<file path="src/rtl/me_feeder_pkg.sv">
// Shared constants, state encoding and address helper for the motion-estimation data feeder.
package me_feeder_pkg;

  localparam int PIX_W          = 8;
  localparam int ROW_PIX        = 32;
  localparam int ROW_W          = PIX_W * ROW_PIX;
  localparam int CURR_AW        = 6;
  localparam int REF_AW         = 12;
  localparam int CURR_BURST_MAX = 32;
  localparam int IDLE_TIMEOUT   = 64;

  localparam logic CB12 = 1'b1;

  typedef enum logic {
    ST_IDLE   = 1'b0,
    ST_ACTIVE = 1'b1
  } feeder_state_e;

  // Sub-block pair 1/2 lives in the lower half of the current-block memory.
  function automatic logic [CURR_AW-1:0] curr_addr(input logic cb_select, input logic [4:0] row);
    return {(cb_select != CB12), row};
  endfunction

endpackage

</file>
<file path="src/rtl/me_rd_pipe.sv">
// Two-stage read pipeline: registered request/address, then registered row data with tag and valid.
module me_rd_pipe
  import me_feeder_pkg::*;
#(
  parameter int AW    = 6,
  parameter int TAG_W = 1
) (
  input  logic             clk,
  input  logic             rst_n,
  input  logic             req,
  input  logic [AW-1:0]    req_addr,
  input  logic [TAG_W-1:0] req_tag,
  input  logic [ROW_W-1:0] rd_data,
  output logic             rd_en,
  output logic [AW-1:0]    rd_addr,
  output logic [ROW_W-1:0] row,
  output logic             row_valid,
  output logic [TAG_W-1:0] row_tag
);

  logic             rd_en_q, rd_en_d;
  logic [AW-1:0]    rd_addr_q, rd_addr_d;
  logic [TAG_W-1:0] tag_s1_q, tag_s1_d;
  logic             pend_q, pend_d;
  logic [TAG_W-1:0] tag_s2_q, tag_s2_d;
  logic [ROW_W-1:0] row_q, row_d;
  logic             row_valid_q, row_valid_d;
  logic [TAG_W-1:0] row_tag_q, row_tag_d;

  // The tag waits one extra stage so it meets the memory data, which lags rd_en by a cycle.
  always_comb begin
    rd_en_d     = req;
    rd_addr_d   = rd_addr_q;
    tag_s1_d    = tag_s1_q;
    pend_d      = rd_en_q;
    tag_s2_d    = tag_s2_q;
    row_d       = row_q;
    row_valid_d = pend_q;
    row_tag_d   = row_tag_q;
    if (req) begin
      rd_addr_d = req_addr;
      tag_s1_d  = req_tag;
    end
    if (rd_en_q) tag_s2_d = tag_s1_q;
    if (pend_q) begin
      row_d     = rd_data;
      row_tag_d = tag_s2_q;
    end
  end

  always_ff @(posedge clk) begin
    if (!rst_n) begin
      rd_en_q     <= 1'b0;
      rd_addr_q   <= '0;
      tag_s1_q    <= '0;
      pend_q      <= 1'b0;
      tag_s2_q    <= '0;
      row_q       <= '0;
      row_valid_q <= 1'b0;
      row_tag_q   <= '0;
    end else begin
      rd_en_q     <= rd_en_d;
      rd_addr_q   <= rd_addr_d;
      tag_s1_q    <= tag_s1_d;
      pend_q      <= pend_d;
      tag_s2_q    <= tag_s2_d;
      row_q       <= row_d;
      row_valid_q <= row_valid_d;
      row_tag_q   <= row_tag_d;
    end
  end

  assign rd_en     = rd_en_q;
  assign rd_addr   = rd_addr_q;
  assign row       = row_q;
  assign row_valid = row_valid_q;
  assign row_tag   = row_tag_q;

endmodule

</file>
<file path="src/rtl/me_data_feeder.sv">
// Memory-side responder to the PE array controller: turns request strobes into memory reads and tagged rows.
// Optional issued-read statistics are built when ME_FEEDER_STATS_EN is defined.
module me_data_feeder
  import me_feeder_pkg::*;
(
  input  logic               clk,
  input  logic               rst_n,
  input  logic               in_curr_enable,
  input  logic               CB_select,
  input  logic               change_ref,
  input  logic               ref_input_control,
  input  logic [4:0]         search_column_count,
  input  logic [6:0]         search_row_count,
  output logic               curr_rd_en,
  output logic [CURR_AW-1:0] curr_rd_addr,
  input  logic [ROW_W-1:0]   curr_rd_data,
  output logic               ref_rd_en,
  output logic [REF_AW-1:0]  ref_rd_addr,
  input  logic [ROW_W-1:0]   ref_rd_data,
  output logic [ROW_W-1:0]   curr_row,
  output logic               curr_row_valid,
  output logic               curr_row_cb,
  output logic [4:0]         curr_row_idx,
  output logic [ROW_W-1:0]   ref_row,
  output logic               ref_row_valid,
  output logic [15:0]        stat_curr_cnt,
  output logic [15:0]        stat_ref_cnt
);

  feeder_state_e state_q, state_d;
  logic [6:0]    idle_cnt_q, idle_cnt_d;
  logic          prev_cb_q, prev_cb_d;
  logic [5:0]    burst_cnt_q, burst_cnt_d;
  logic [4:0]    curr_ptr_q, curr_ptr_d;
  logic [6:0]    ref_ptr_q, ref_ptr_d;

  logic        restart, curr_req, ref_req;
  logic [4:0]  eff_ptr;
  logic [5:0]  eff_cnt;
  logic [6:0]  ref_row_sel;
  logic [5:0]  curr_tag;
  logic        ref_tag_unused;

  always_ff @(posedge clk) begin
    if (!rst_n) begin
      state_q    <= ST_IDLE;
      idle_cnt_q <= '0;
    end else begin
      state_q    <= state_d;
      idle_cnt_q <= idle_cnt_d;
    end
  end

  always_comb begin
    state_d    = state_q;
    idle_cnt_d = idle_cnt_q;
    case (state_q)
      ST_IDLE: begin
        idle_cnt_d = '0;
        if (in_curr_enable) state_d = ST_ACTIVE;
      end
      ST_ACTIVE: begin
        if (in_curr_enable || change_ref) begin
          idle_cnt_d = '0;
        end else if (idle_cnt_q == 7'(IDLE_TIMEOUT - 1)) begin
          state_d    = ST_IDLE;
          idle_cnt_d = '0;
        end else begin
          idle_cnt_d = idle_cnt_q + 7'd1;
        end
      end
      default: state_d = ST_IDLE;
    endcase
  end

  // A dropped enable or a sub-block switch restarts the burst at row 0 in the same cycle.
  always_comb begin
    restart     = !in_curr_enable || (CB_select != prev_cb_q);
    eff_ptr     = restart ? 5'd0 : curr_ptr_q;
    eff_cnt     = restart ? 6'd0 : burst_cnt_q;
    curr_req    = in_curr_enable && (eff_cnt < 6'(CURR_BURST_MAX));
    curr_ptr_d  = eff_ptr;
    burst_cnt_d = eff_cnt;
    prev_cb_d   = CB_select;
    if (curr_req) begin
      curr_ptr_d  = eff_ptr + 5'd1;
      burst_cnt_d = eff_cnt + 6'd1;
    end

    ref_req     = (state_q == ST_ACTIVE) && change_ref && ref_input_control;
    ref_row_sel = (search_row_count == 7'd0) ? 7'd0 : ref_ptr_q;
    ref_ptr_d   = ref_ptr_q;
    if (state_d == ST_IDLE) ref_ptr_d = '0;
    else if (ref_req)       ref_ptr_d = ref_row_sel + 7'd1;
  end

  always_ff @(posedge clk) begin
    if (!rst_n) begin
      prev_cb_q   <= 1'b0;
      burst_cnt_q <= '0;
      curr_ptr_q  <= '0;
      ref_ptr_q   <= '0;
    end else begin
      prev_cb_q   <= prev_cb_d;
      burst_cnt_q <= burst_cnt_d;
      curr_ptr_q  <= curr_ptr_d;
      ref_ptr_q   <= ref_ptr_d;
    end
  end

  me_rd_pipe #(.AW(CURR_AW), .TAG_W(6)) u_curr_pipe (
    .clk       (clk),
    .rst_n     (rst_n),
    .req       (curr_req),
    .req_addr  (curr_addr(CB_select, eff_ptr)),
    .req_tag   ({CB_select, eff_ptr}),
    .rd_data   (curr_rd_data),
    .rd_en     (curr_rd_en),
    .rd_addr   (curr_rd_addr),
    .row       (curr_row),
    .row_valid (curr_row_valid),
    .row_tag   (curr_tag)
  );

  assign {curr_row_cb, curr_row_idx} = curr_tag;

  me_rd_pipe #(.AW(REF_AW), .TAG_W(1)) u_ref_pipe (
    .clk       (clk),
    .rst_n     (rst_n),
    .req       (ref_req),
    .req_addr  ({search_column_count, ref_row_sel}),
    .req_tag   (1'b0),
    .rd_data   (ref_rd_data),
    .rd_en     (ref_rd_en),
    .rd_addr   (ref_rd_addr),
    .row       (ref_row),
    .row_valid (ref_row_valid),
    .row_tag   (ref_tag_unused)
  );

`ifdef ME_FEEDER_STATS_EN
  logic [15:0] stat_curr_cnt_q, stat_curr_cnt_d;
  logic [15:0] stat_ref_cnt_q, stat_ref_cnt_d;

  always_comb begin
    stat_curr_cnt_d = stat_curr_cnt_q;
    stat_ref_cnt_d  = stat_ref_cnt_q;
    if (curr_req && stat_curr_cnt_q != 16'hFFFF) stat_curr_cnt_d = stat_curr_cnt_q + 16'd1;
    if (ref_req && stat_ref_cnt_q != 16'hFFFF)   stat_ref_cnt_d  = stat_ref_cnt_q + 16'd1;
  end

  always_ff @(posedge clk) begin
    if (!rst_n) begin
      stat_curr_cnt_q <= '0;
      stat_ref_cnt_q  <= '0;
    end else begin
      stat_curr_cnt_q <= stat_curr_cnt_d;
      stat_ref_cnt_q  <= stat_ref_cnt_d;
    end
  end

  assign stat_curr_cnt = stat_curr_cnt_q;
  assign stat_ref_cnt  = stat_ref_cnt_q;
`else
  assign stat_curr_cnt = 16'd0;
  assign stat_ref_cnt  = 16'd0;
`endif

endmodule

</file>
<file path="config.mk">
export PLATFORM = asap7
export DESIGN_NAME = me_data_feeder
export DESIGN_NICKNAME = d
export VERILOG_FILES = /design/src/rtl/me_feeder_pkg.sv /design/src/rtl/me_rd_pipe.sv /design/src/rtl/me_data_feeder.sv
export SDC_FILE = /design/constraint.sdc
export NUM_CORES = 1
export LEC_CHECK = 0
export BUFFER_PORTS_ARGS = -buffer_cell BUFx3_ASAP7_75t_R
export CAP_MARGIN = 20
export CORE_AREA = 2.5 2.5 35 35.2
export CORNER = TC
export CTS_BUF_LIST = BUFx4_ASAP7_75t_R BUFx8_ASAP7_75t_R
export DETAILED_ROUTE_END_ITERATION = 6
export DIE_AREA = 0 0 37.5 37.7
export GPL_ROUTABILITY_DRIVEN = 1
export PLACE_DENSITY = 0.54
export SLEW_MARGIN = 20
export SYNTH_ARGS = -nofsm -noshare
export SYNTH_HDL_FRONTEND = slang
export SYNTH_SLANG_ARGS = --single-unit
</file>
<file path="constraint.sdc">
# times in ps, capacitances in fF
create_clock -name clk -period 290 [get_ports clk]
set_input_delay 29 -clock clk [delete_from_list [all_inputs] [get_ports clk]]
set_output_delay 29 -clock clk [all_outputs]
set_load 1 [all_outputs]
</file>
==> results of run 1 <==
state kept, by name (all words and copies together) (netlist names):
| name | cells |
|---|---|
| u_curr_pipe.row | 256 |
| u_curr_pipe.rd_addr | 1 |
| u_curr_pipe.pend_q | 1 |
| u_curr_pipe.tag_s1_q | 6 |
| prev_cb_q | 1 |
| burst_cnt_q | 6 |
| u_curr_pipe.row_valid | 1 |
| u_ref_pipe.row | 256 |
| ref_ptr_q | 7 |
| u_ref_pipe.rd_addr | 12 |
| idle_cnt_q | 7 |
| u_ref_pipe.row_valid | 1 |
| u_curr_pipe.rd_en | 1 |
| u_ref_pipe.rd_en | 1 |
| u_curr_pipe.tag_s2_q | 6 |
| state_q | 1 |
| u_curr_pipe.row_tag | 6 |
| u_ref_pipe.pend_q | 1 |
| curr_ptr_q | 5 |
layout by cell type, fill, tap and decap left out, types with 12 or more instances in the layout:
cell      synthesis  routed
AND2x2           18      18
OR2x2           521     521
INVx1           560     558
OA211x2         538     538
BUFx2           220    1033
OA21x2           15      15
BUFx4             0      28
BUFx8             0     103
TIELOx1           1      32
BUFx3             0    1089
DFFHQNx1        576     573
NAND2x1          20      20
AND4x1           12      12
cell type report:
| cell class | count | area share (%) |
|---|---|---|
| flip-flops and latches | 576 | 32.3 |
| repair buffers | 2142 | 33.6 |
| inverters | 560 | 4.72 |
| multi-input cells | 1189 | 23.4 |
| tie cells | 32 | 0.269 |
| clock inverters | 8 | 0.123 |
| clock buffers | 130 | 3.98 |
| well taps | 301 | 1.69 |
worst reg2reg max path, stage by stage, from the launching register on:
cell and delay [ps]:
DFFHQNx3 91, INVx4 44, BUFx10 52, OA211x2 69
through the flow:
step	hold WS, ps	cells	setup WS, ps	total power [mW]
2_1_floorplan	36.0	2578	24.4	2.83
3_3_place_gp	59.0	3764	4.17	3.15
3_5_place_dp	58.9	3764	15.8	3.15
4_1_cts	-23.8	4683	9.69	5.55
5_1_grt	0.439	4938	7.35	5.73
6_report	8.73	4938	17.5	5.59
timing repair:
item / in CTS / in global routing
setup buffers: 0 / 1
hold buffers: 781 / 252
resized for setup: 1 / 0
hold endpoints to repair: 544 / 132
pin swaps: 0 / 1
setup endpoints to repair: 1 / 106
gates cloned: 0 / 2
cells in the mapped netlist, types with 6 or more instances:
cell type and n:
OA21x2 15, DFFHQNx1 576, AND2x2 18, OA211x2 538
NOR2x1 9, XNOR2x2 8, AND4x1 12, OR2x2 521
OR4x1 6, OR3x1 9, AND3x1 9, NAND2x1 20
BUFx2 220, OAI22x1 6, INVx1 560
power groups by stage:
stage	combinational [mW]	clock (mW)	sequential, mW
global route	0.881	2.36	2.49
floorplan	0.269	0	2.56
finish	0.842	2.26	2.49
detailed placement	0.584	0	2.56
global placement	0.585	0	2.56
CTS	0.776	2.28	2.49
path summary, 6_finish.rpt:
kind	startpoint	to	slack (ps)	cells past startpoint
worst max register to register	u_curr_pipe.pend_q	u_curr_pipe.row[187]	17	3
worst min-delay path	curr_rd_data[0]	u_curr_pipe.row[0]	9	4
worst min register to register	u_ref_pipe.rd_addr[6]	u_ref_pipe.rd_addr[6]	60	1
worst max-delay path	u_curr_pipe.pend_q	u_curr_pipe.row[187]	17	3
cell families (layout without fill, tap and decap cells):
group | Yosys count | after routing | share of synthesized area [%]
buf+inv | 781 | 2840 | 12.3
compound gates | 572 | 572 | 20.2
xor+xnor | 9 | 9 | 0.437
flops | 576 | 576 | 50.8
simple gates | 608 | 608 | 16.2
other cells | 1 | 32 | 0.0132
routing by layer:
metal | global-route usage, % | up-vias | part of all wire, %
M4 | 10.8 | 728 | 19
M3 | 17.6 | 2635 | 38
M7 | 0 | - | 0
M1 | - | 12100 | -
M2 | 21.1 | 16200 | 33
M6 | 0 | 0 | 0.092
M5 | 6.66 | 2 | 9.4
==> summary.md, run 1 <==
| Metric | Value |
|---|---|
| Synthesized area | between 300 and 400 um2 |
| Final GP Congestion | between 0.6 and 0.7 |
| Fmax | around 3700 MHz |
| Grt total ovfl | 0 |
| Max clock buf depth | 3 |
| Area share of the largest cell type after synthesis | 50.8% |
| M2 WL | ~4600 um |
| Worst path slowest cell | DFFHQNx3 |
| Die area | ~1400 um2 |
| Residual DRC | 0 |
| Post-DP Area | about 420 um2 |
| Vias per cell | between 6 and 7 |
| Clock share of power | between 40% and 50% |
| Detailed-placement wirelength estimate | 10600 um |
| Netlist cell types | 24 |
| M3 wire len | around 5400 um |
| Slew Limit Headroom | 27.3% |
| Core area | 1050 um2 |
| Status | finished clean |
| First-pass GRT wire length | around 19000 um |
| Crit path DAT | ~350 ps |
| Sequential fraction of design power | 44.6% |
| Wire per inst | around 2.9 um |
| Die span in y | around 38 um |
| CP max FO | 70 |
| Fin. Hold Viols | 0 |
| Final min period | 273 ps |
| Synthesized flop and latch total | 576 |
| Layout Utilization | 49.5% |
| Cell Int Power | roughly 4.4 mW |
| Sw frac | between 20% and 30% |
| Pwr Density | between 10000 and 15000 nW/um2 |
| Finished layout cell area | ~520 um2 |
| Vias in the first global route | approximately 27000 |
| Setup_tns | 0 ps |
| I/O Buffers | 1069 |
| Synth area leader | DFFHQNx1 |
| Worst EP required | about 370 ps |
| Clk_skew | between 7 and 8 ps |
| VDD IR max | ~6500 uV |
| Antenna Violating Nets Remaining | 0 |
| Largest net degree at the start of global routing | 257 |
| Layout fillers | 5267 |
| Clk sinks | 576 |
| Async set or reset register ratio after synthesis | 0% |
| # diodes | 0 |
| Period utilization | approximately 94% |
| Synth warn | 1 |
| Worst Setup Start Kind | flip-flop |
| TritonCTS Buffers | 75 |
| Leakage | ~580 nW |
| Drt total wl | between 10000 and 15000 um |
| Clock Latency Late Sink | approximately 94 ps |
| Max incr delay on CP | 91 ps |
| Post-Synthesis Mean Instance Area | approximately 0.13 um2 |
| Area occupied by multi-input gates | approximately 120 um2 |
| Critical path class | flip-flop to flip-flop |
| Worst Tran Pin Value | ~230 ps |
| Clk root buf | BUFx8 |
| Initial core utilization | around a third |
| WP buf/inv | 2 |
| RSZ-0062 raised after global routing | false |
| NetSw | 1.24 mW |
| M4 wire length | 2730 um |
| Max Cap Viol | 0 |
| Share of cells above drive strength 1 | ~73% |
| Rows | 120 |
| Die Wd | 37.5 um |
| TritonCTS clock tree | built |
| Sequential-to-total area share from yosys stat | 50.8% |
| Logic gate share of total power | 15.1% |
| Delay-heaviest family, CP | flip-flops |
| NumNets Final | about 5100 |
| First-pass iteration count of the detailed router | 4 |
| Iteration-0 DRC Markers | just over 700 |
| CP endpoint kind | flip-flop |
| Area growth syn-to-layout | 57.5% |
| Final Max Slew Viols | 0 |
| Post-synthesis cell count | 2547 |
| Sequential Area | about 170 um2 |
| GRT Overall Usage | 11.1% |
| H-tree Lvls | 3 |
| Crit path cell chain | INVx4 > BUFx10 > OA211x2 |
| Leading cell types by total area after synthesis | DFFHQNx1 51%, OA211x2 19%, OR2x2 14%, INVx1 7.4%, BUFx2 4.9% |
| Setup violators final | 0 |
| Clock-pin slew on the worst setup and hold paths | between 10 and 15 ps |
| Hold Path Class | input pin to flip-flop |
| I/O pins | 1102 |
| Prevailing post-synth register cell | DFFHQNx1 |
| Vias | approximately 32000 |
Power figures use the tool's default switching activity.
==> run 2, diff against run 1 <==
--- a/config.mk
+++ b/config.mk
@@ -13,7 +13,7 @@
 export DETAILED_ROUTE_END_ITERATION = 6
 export DIE_AREA = 0 0 37.5 37.7
 export GPL_ROUTABILITY_DRIVEN = 1
-export PLACE_DENSITY = 0.54
+export PLACE_DENSITY = 0.56
 export SLEW_MARGIN = 20
 export SYNTH_ARGS = -nofsm -noshare
 export SYNTH_HDL_FRONTEND = slang
==> constraint.sdc (replaced) <==
# times in ps, capacitances in fF
create_clock -name clk -period 230 [get_ports clk]
set_input_delay 23 -clock clk [delete_from_list [all_inputs] [get_ports clk]]
set_output_delay 23 -clock clk [all_outputs]
set_load 1 [all_outputs]
==> summary.md, run 2 (synthesis results as in run 1) <==
| Metric | Value |
|---|---|
| Status | finished with violations |
| Failing checks | negative setup slack |
| Max clock buf depth | 3 (unchanged) |
| VDD IR max | 7600 uV (+17%) |
| Final min period | 244 ps (-28.2 ps) |
| FF-to-FF Start | u_curr_pipe.pend_q |
| Vias | 32000 (+0.97%) |
| Fmax | 4090 MHz (+12%) |
| Pwr Density | 12900 nW/um2 (+20%) |
| Worst hold slack | 2.52 ps (-6.21 ps) |
| Worst EP required | 314 ps (-53 ps) |
| Post-route insts no fill | 4995 (+1.2%) |
| Most frequent CP cell | BUFx12f |
| Vias per cell | 6.41 (-0.18%) |
| CP max FO | 34 (-51%) |
| Vias in the first global route | 27600 (+0.46%) |
| First-pass GRT wire length | 19000 um (+1.1%) |
| # diodes | 0 (unchanged) |
| WP buf/inv | 3 (+1) |
| Worst Setup Start Kind | flip-flop |
| Layout fillers | 5180 (-1.7%) |
| Grt total ovfl | 0 (unchanged) |
| Initial core utilization | 31.4% (unchanged) |
| Clk sinks | 576 (unchanged) |
| Worst Tran Pin Value | 182 ps (-51.0 ps) |
| GRT Overall Usage | 11.2% (+0.10 points) |
| Iteration-0 DRC Markers | 763 (+7.8%) |
| Period utilization | 106% (+12 points) |
| Placed Cells | 3807 (+1.1%) |
| Critical path class | flip-flop to flip-flop |
| Crit path DAT | 328 ps (-21 ps) |
| Rows | 120 (unchanged) |
| Largest net degree at the start of global routing | 86 (-67%) |
| Worst reg2reg path depth | 5 (+2) |
| Drt total wl | 14300 um (+1.2%) |
| Delay-heaviest family, CP | flip-flops |
| Slew Limit Headroom | 43.2% (+16 points) |
| I/O pins | 1102 (unchanged) |
| RSZ-0062 raised after global routing | true |
| Clock Latency Late Sink | 93 ps (about the same) |
| Sequential Area | 168 um2 (unchanged) |
| Crit path to | u_curr_pipe.row[32] |
| CP endpoint kind | flip-flop |
| Clk_skew | 6.34 ps (-1.21 ps) |
| NumNets Final | 5175 (+1.4%) |
| Worst path slowest cell | DFFHQNx3 |
| Commonest non-fill, non-tap cell in the layout | BUFx3 |
| Clock-pin slew on the worst setup and hold paths | 15 ps (about the same) |
| Fin. Hold Viols | 0 (unchanged) |
| Setup slack, reg-to-reg | -14 ps (-32 ps) |
| H-tree Lvls | 3 (unchanged) |
| Share of cells above drive strength 1 | 73.4% (+0.35 points) |
| Die span in y | 37.7 um (unchanged) |
| First-pass iteration count of the detailed router | 4 (unchanged) |
| Residual DRC | 0 (unchanged) |
| Setup violators final | 166 (+166) |
| Finished layout cell area | 529 um2 (+1.6%) |
| Worst Setup SP | u_curr_pipe.pend_q |
| Post-DP Area | 429 um2 (+1.3%) |
| Die area | 1410 um2 (unchanged) |
| Clk root buf | BUFx8 |
| Wire per inst | 2.85 um (about the same) |
| Crit path cell chain | BUFx6f > BUFx12f > BUFx12f > OR2x2 > OA211x2 |
| R2r endpoint | u_curr_pipe.row[32] |
| TritonCTS Buffers | 73 (-2.7%) |
| Layout Utilization | 50.3% (+0.77 points) |
| Final Max Slew Viols | 0 (unchanged) |
| Hold Path Class | input pin to flip-flop |
| TritonCTS clock tree | built |
| Final GP Congestion | 0.603 (-0.79%) |
| Detailed-placement wirelength estimate | 10900 um (+2.6%) |
| Area occupied by multi-input gates | 122 um2 (unchanged) |
| Pwr Total | 6.84 mW (+22%) |
| Leakage | 598 nW (+3.5%) |
| Core area | 1050 um2 (unchanged) |
| Die Wd | 37.5 um (unchanged) |
| Area growth syn-to-layout | 60.0% |
| Total stage count of the critical path | 5 (+2) |
| Max Cap Viol | 0 (unchanged) |
| Max incr delay on CP | 78 ps (-13 ps) |
| Commonest non-fill, non-tap cells in the layout | 1110 x BUFx3, 1049 x BUFx2, 573 x DFFHQNx1, 557 x INVx1, 538 x OA211x2 |
| Antenna Violating Nets Remaining | 0 (unchanged) |
| Setup ws final | -14.3 ps (-31.8 ps) |
| I/O Buffers | 1069 (unchanged) |
==> run 2: cell types whose count changed in the layout (fill, tap and decap cells not counted), sizes merged <==
| cell | previous run | this run |
|---|---|---|
| INV | 568 | 569 |
| BUF | 2272 | 2328 |
==> run 2: layout make-up <==
| class | instances | area share, % |
|---|---|---|
| inverter | 560 | 4.66 |
| clock buffer | 115 | 3.39 |
| multi-input combinational | 1189 | 23.0 |
| tie | 32 | 0.265 |
| sequential | 576 | 31.8 |
| tap | 301 | 1.66 |
| timing repair buffer | 2213 | 35.1 |
| clock inverter | 9 | 0.135 |
==> run 2: worst reg2reg max path, stage delays in order (launching register included) <==
cell and delay (ps):
DFFHQNx3 78, BUFx6f 27, BUFx12f 19, BUFx12f 32
OR2x2 43, OA211x2 37
==> run 2: power breakdown <==
group          leakage [nW]  internal, mW  total [mW]  switching [mW]
Sequential              128          3.11        3.14          0.0295
Clock                  24.7          1.49        2.60            1.11
Combinational           446         0.688        1.09           0.407
Total                   598          5.29        6.84            1.55
==> run 2: how the worst min path moves through the flow <==
stage | cells past startpoint | to | startpoint | slack, ps
final | 2 | u_ref_pipe.pend_q | rst_n | 3
after global routing | 2 | u_ref_pipe.pend_q | rst_n | 1
after CTS | 3 | u_curr_pipe.row[217] | curr_rd_data[217] | -27
after detailed placement | 2 | prev_cb_q | CB_select | 52
after global placement | 2 | prev_cb_q | CB_select | 51
after floorplan | 1 | prev_cb_q | CB_select | 30
==> run 2: layer usage <==
layer	global-route usage [%]	wire [um]
M3	18.1	5550
M6	0.223	0
M2	21.6	4620
M7	0	0
M5	6.50	1270
M4	10.3	2810
==> run 2: metrics by stage <==
step	setup WS [ps]	setup TNS (ps)
5_1_grt	-18.3	-1833
2_1_floorplan	-35.6	-166
4_1_cts	-11.6	-54.6
3_5_place_dp	-17.6	-83.0
6_report	-14.3	-941
3_3_place_gp	-17.0	-80.0
==> run 2: repair_timing <==
item,CTS,global route
setup endpoints to repair,62,301
resized for setup,6,51
hold endpoints to repair,548,139
cloned,0,9
setup buffers,1,6
pin swaps,4,20
hold buffers,787,262
==> run 3, diff against run 2 <==
--- a/config.mk
+++ b/config.mk
@@ -7,14 +7,16 @@
 export LEC_CHECK = 0
 export BUFFER_PORTS_ARGS = -buffer_cell BUFx3_ASAP7_75t_R
 export CAP_MARGIN = 20
-export CORE_AREA = 2.5 2.5 35 35.2
+export CORE_AREA = 2.5 2.5 35.5 35.7
 export CORNER = TC
 export CTS_BUF_LIST = BUFx4_ASAP7_75t_R BUFx8_ASAP7_75t_R
 export DETAILED_ROUTE_END_ITERATION = 6
-export DIE_AREA = 0 0 37.5 37.7
+export DIE_AREA = 0 0 38 38.2
 export GPL_ROUTABILITY_DRIVEN = 1
 export PLACE_DENSITY = 0.56
 export SLEW_MARGIN = 20
 export SYNTH_ARGS = -nofsm -noshare
 export SYNTH_HDL_FRONTEND = slang
+export SYNTH_HIERARCHICAL = 1
+export SYNTH_MINIMUM_KEEP_SIZE = 0
 export SYNTH_SLANG_ARGS = --single-unit
==> summary.md, run 3 <==
| Metric | Value |
|---|---|
| Status | finished with violations |
| Failing checks | negative setup slack |
| Area growth syn-to-layout | 57.3% |
| Die span in y | 38.2 um (+1.3%) |
| Clk root buf | BUFx8 |
| Logic gate share of total power | 15.9% (about the same) |
| Clock-pin slew on the worst setup and hold paths | 15 ps (about the same) |
| Setup slack, reg-to-reg | -10 ps (+5 ps) |
| Vias in the first global route | 27800 (+0.78%) |
| Grt total ovfl | 0 (unchanged) |
| Iteration-0 DRC Markers | 739 (-3.1%) |
| First-pass GRT wire length | 18300 um (-3.8%) |
| Area occupied by multi-input gates | 124 um2 (+2.2%) |
| Clock share of power | 38.1% (about the same) |
| Setup ws final | -9.80 ps (+4.54 ps) |
| # diodes | 0 (unchanged) |
| M4 wire length | 2540 um (-9.5%) |
| Synthesized area | 340 um2 (+2.8%) |
| Worst slack, placed | -19.6 ps (-2.10 ps) |
| H-tree Lvls | 3 (unchanged) |
| Worst path slowest cell | OR5x1 |
| Worst EP required | 317 ps (+3 ps) |
| Synth warn | 34 (+33) |
| Rows | 122 (+1.7%) |
| Max Cap Viol | 0 (unchanged) |
| NetSw | 1.53 mW (-1.0%) |
| Core area | 1090 um2 (+3.2%) |
| Cell Int Power | 5.34 mW (+1.0%) |
| Slew Limit Headroom | 59.7% (+17 points) |
| Vias per cell | 6.26 (-2.2%) |
| RSZ-0062 raised after global routing | true |
| Wire per inst | 2.67 um (-6.3%) |
| Share of cells above drive strength 1 | 73.3% (-0.11 points) |
| TritonCTS Buffers | 74 (+1.4%) |
| CP max FO | 5 (-85%) |
| Initial core utilization | 31.3% (-0.11 points) |
| Crit path cell chain | OR5x1 > OR5x1 > OA211x2 > OA211x2 |
| VDD IR max | 6740 uV (-11%) |
| Period utilization | 104% (-2.0 points) |
| Drt total wl | 13500 um (-5.0%) |
| Fin. Hold Viols | 0 (unchanged) |
| M3 wire len | 5300 um (-4.6%) |
| Commonest non-fill, non-tap cells in the layout | 1110 x BUFx3, 1055 x BUFx2, 578 x DFFHQNx1, 563 x INVx1, 529 x OA211x2 |
| Worst Setup Start Kind | flip-flop |
| GRT Overall Usage | 10.4% (-0.85 points) |
| Crit path DAT | 326 ps (about the same) |
| Largest net degree at the start of global routing | 117 (+36%) |
| M2 WL | 4630 um (+0.37%) |
| Die Wd | 38 um (+1.3%) |
| Worst Tran Pin Value | 129 ps (-52.8 ps) |
| I/O pins | 1102 (unchanged) |
| Residual DRC | 0 (unchanged) |
| Setup_tns | -314 ps (+627 ps) |
| NumNets Final | 5237 (+1.2%) |
| Commonest non-fill, non-tap cell in the layout | BUFx3 |
| Final min period | 240 ps (-4.54 ps) |
| Setup violators final | 86 (-48%) |
| Clock Latency Late Sink | 93 ps (about the same) |
| Clk sinks | 581 (+0.87%) |
| Max incr delay on CP | 54 ps (-24 ps) |
| Vias | 31700 (-0.89%) |
| Fmax | 4170 MHz (+1.9%) |
| Detailed-placement wirelength estimate | 10000 um (-7.6%) |
| Sequential fraction of design power | 46.0% (about the same) |
| Post-Synthesis Mean Instance Area | 0.131 um2 (+1.1%) |
| Max clock buf depth | 3 (unchanged) |
| TritonCTS clock tree | built |
| I/O Buffers | 1069 (unchanged) |
| CP endpoint kind | flip-flop |
| Final GP Congestion | 0.591 (-1.9%) |
| First-pass iteration count of the detailed router | 4 (unchanged) |
| Sw frac | 22.3% (-0.35 points) |
| Layout fillers | 5296 (+2.2%) |
| Pwr Total | 6.88 mW (+0.54%) |
| Sequential Area | 169 um2 (+0.87%) |
| Antenna Violating Nets Remaining | 0 (unchanged) |
| Clk_skew | 5.99 ps (-0.346 ps) |
| Post-synthesis cell count | 2590 (+1.7%) |
| Leakage | 606 nW (+1.2%) |
| Hold Path Class | input pin to flip-flop |
| Pwr Density | 12900 nW/um2 (-0.53%) |
| Final Max Slew Viols | 0 (unchanged) |
| Critical path class | flip-flop to flip-flop |
| Die area | 1450 um2 (+2.7%) |
## run 3: power groups by stage
| stage | Sequential (mW) | Combinational [mW] | Clock (mW) |
|---|---|---|---|
| 2_1_floorplan | 3.25 | 0.356 | 0 |
| 3_5_place_dp | 3.26 | 0.743 | 0 |
| 5_1_grt | 3.16 | 1.14 | 2.75 |
| 3_3_place_gp | 3.26 | 0.743 | 0 |
| 4_1_cts | 3.17 | 0.988 | 2.64 |
| 6_report | 3.17 | 1.09 | 2.62 |
## run 3: final cells by class
class | count | share of cell area (%)
Clock buffer | 118 | 3.43
Clock inverter | 8 | 0.104
Inverter | 567 | 4.67
Multi-Input combinational cell | 1226 | 23.3
Sequential cell | 581 | 31.7
Tap cell | 306 | 1.67
Tie cell | 32 | 0.262
Timing Repair Buffer | 2225 | 34.9
## run 3: path summary, 6_finish.rpt
| path | from | endpoint | cells after the start |
|---|---|---|---|
| min | rst_n | state_q | 3 |
| max | idle_cnt_q[0] | ref_ptr_q[0] | 4 |
| max reg2reg | idle_cnt_q[0] | ref_ptr_q[0] | 4 |
| min reg2reg | u_ref_pipe/rd_en | u_ref_pipe/pend_q | 2 |
## run 3: worst max-delay path, delay by kind of cell (launching register included)
| family | cells | cell delay, ps |
|---|---|---|
| AOI/OAI and AO/OA | 2 | 88 |
| and+or+nand+nor | 2 | 93 |
| DFF | 1 | 52 |
## run 3: stage by stage
step / instance area (um2) / cells / utilization (%) / hold WS, ps
6_report: 535 / 5063 / 49.3 / 8.84
5_1_grt: 535 / 5063 / 49.3 / 0.447
4_1_cts: 511 / 4789 / 47.1 / -28.9
3_5_place_dp: 433 / 3861 / 39.9 / 53.5
3_3_place_gp: 433 / 3861 / 39.9 / 53.3
2_1_floorplan: 341 / 2621 / - / 29.0
## run 3: routing by layer
| metal | vias up | track usage [%] |
|---|---|---|
| M7 | - | 0 |
| M6 | 0 | 0 |
| M5 | 6 | 5.42 |
| M4 | 640 | 9.70 |
| M3 | 2491 | 16.9 |
| M2 | 16200 | 20.2 |
| M1 | 12400 | - |
## run 3: what timing repair did
item | 4_1_cts | 5_1_grt
endpoints found under the setup margin | 37 | 196
hold endpoints to repair | 543 | 135
resized for setup | 4 | 39
gates cloned | 0 | 10
hold buffers | 799 | 256
setup buffers | 3 | 7
pin swaps | 4 | 58
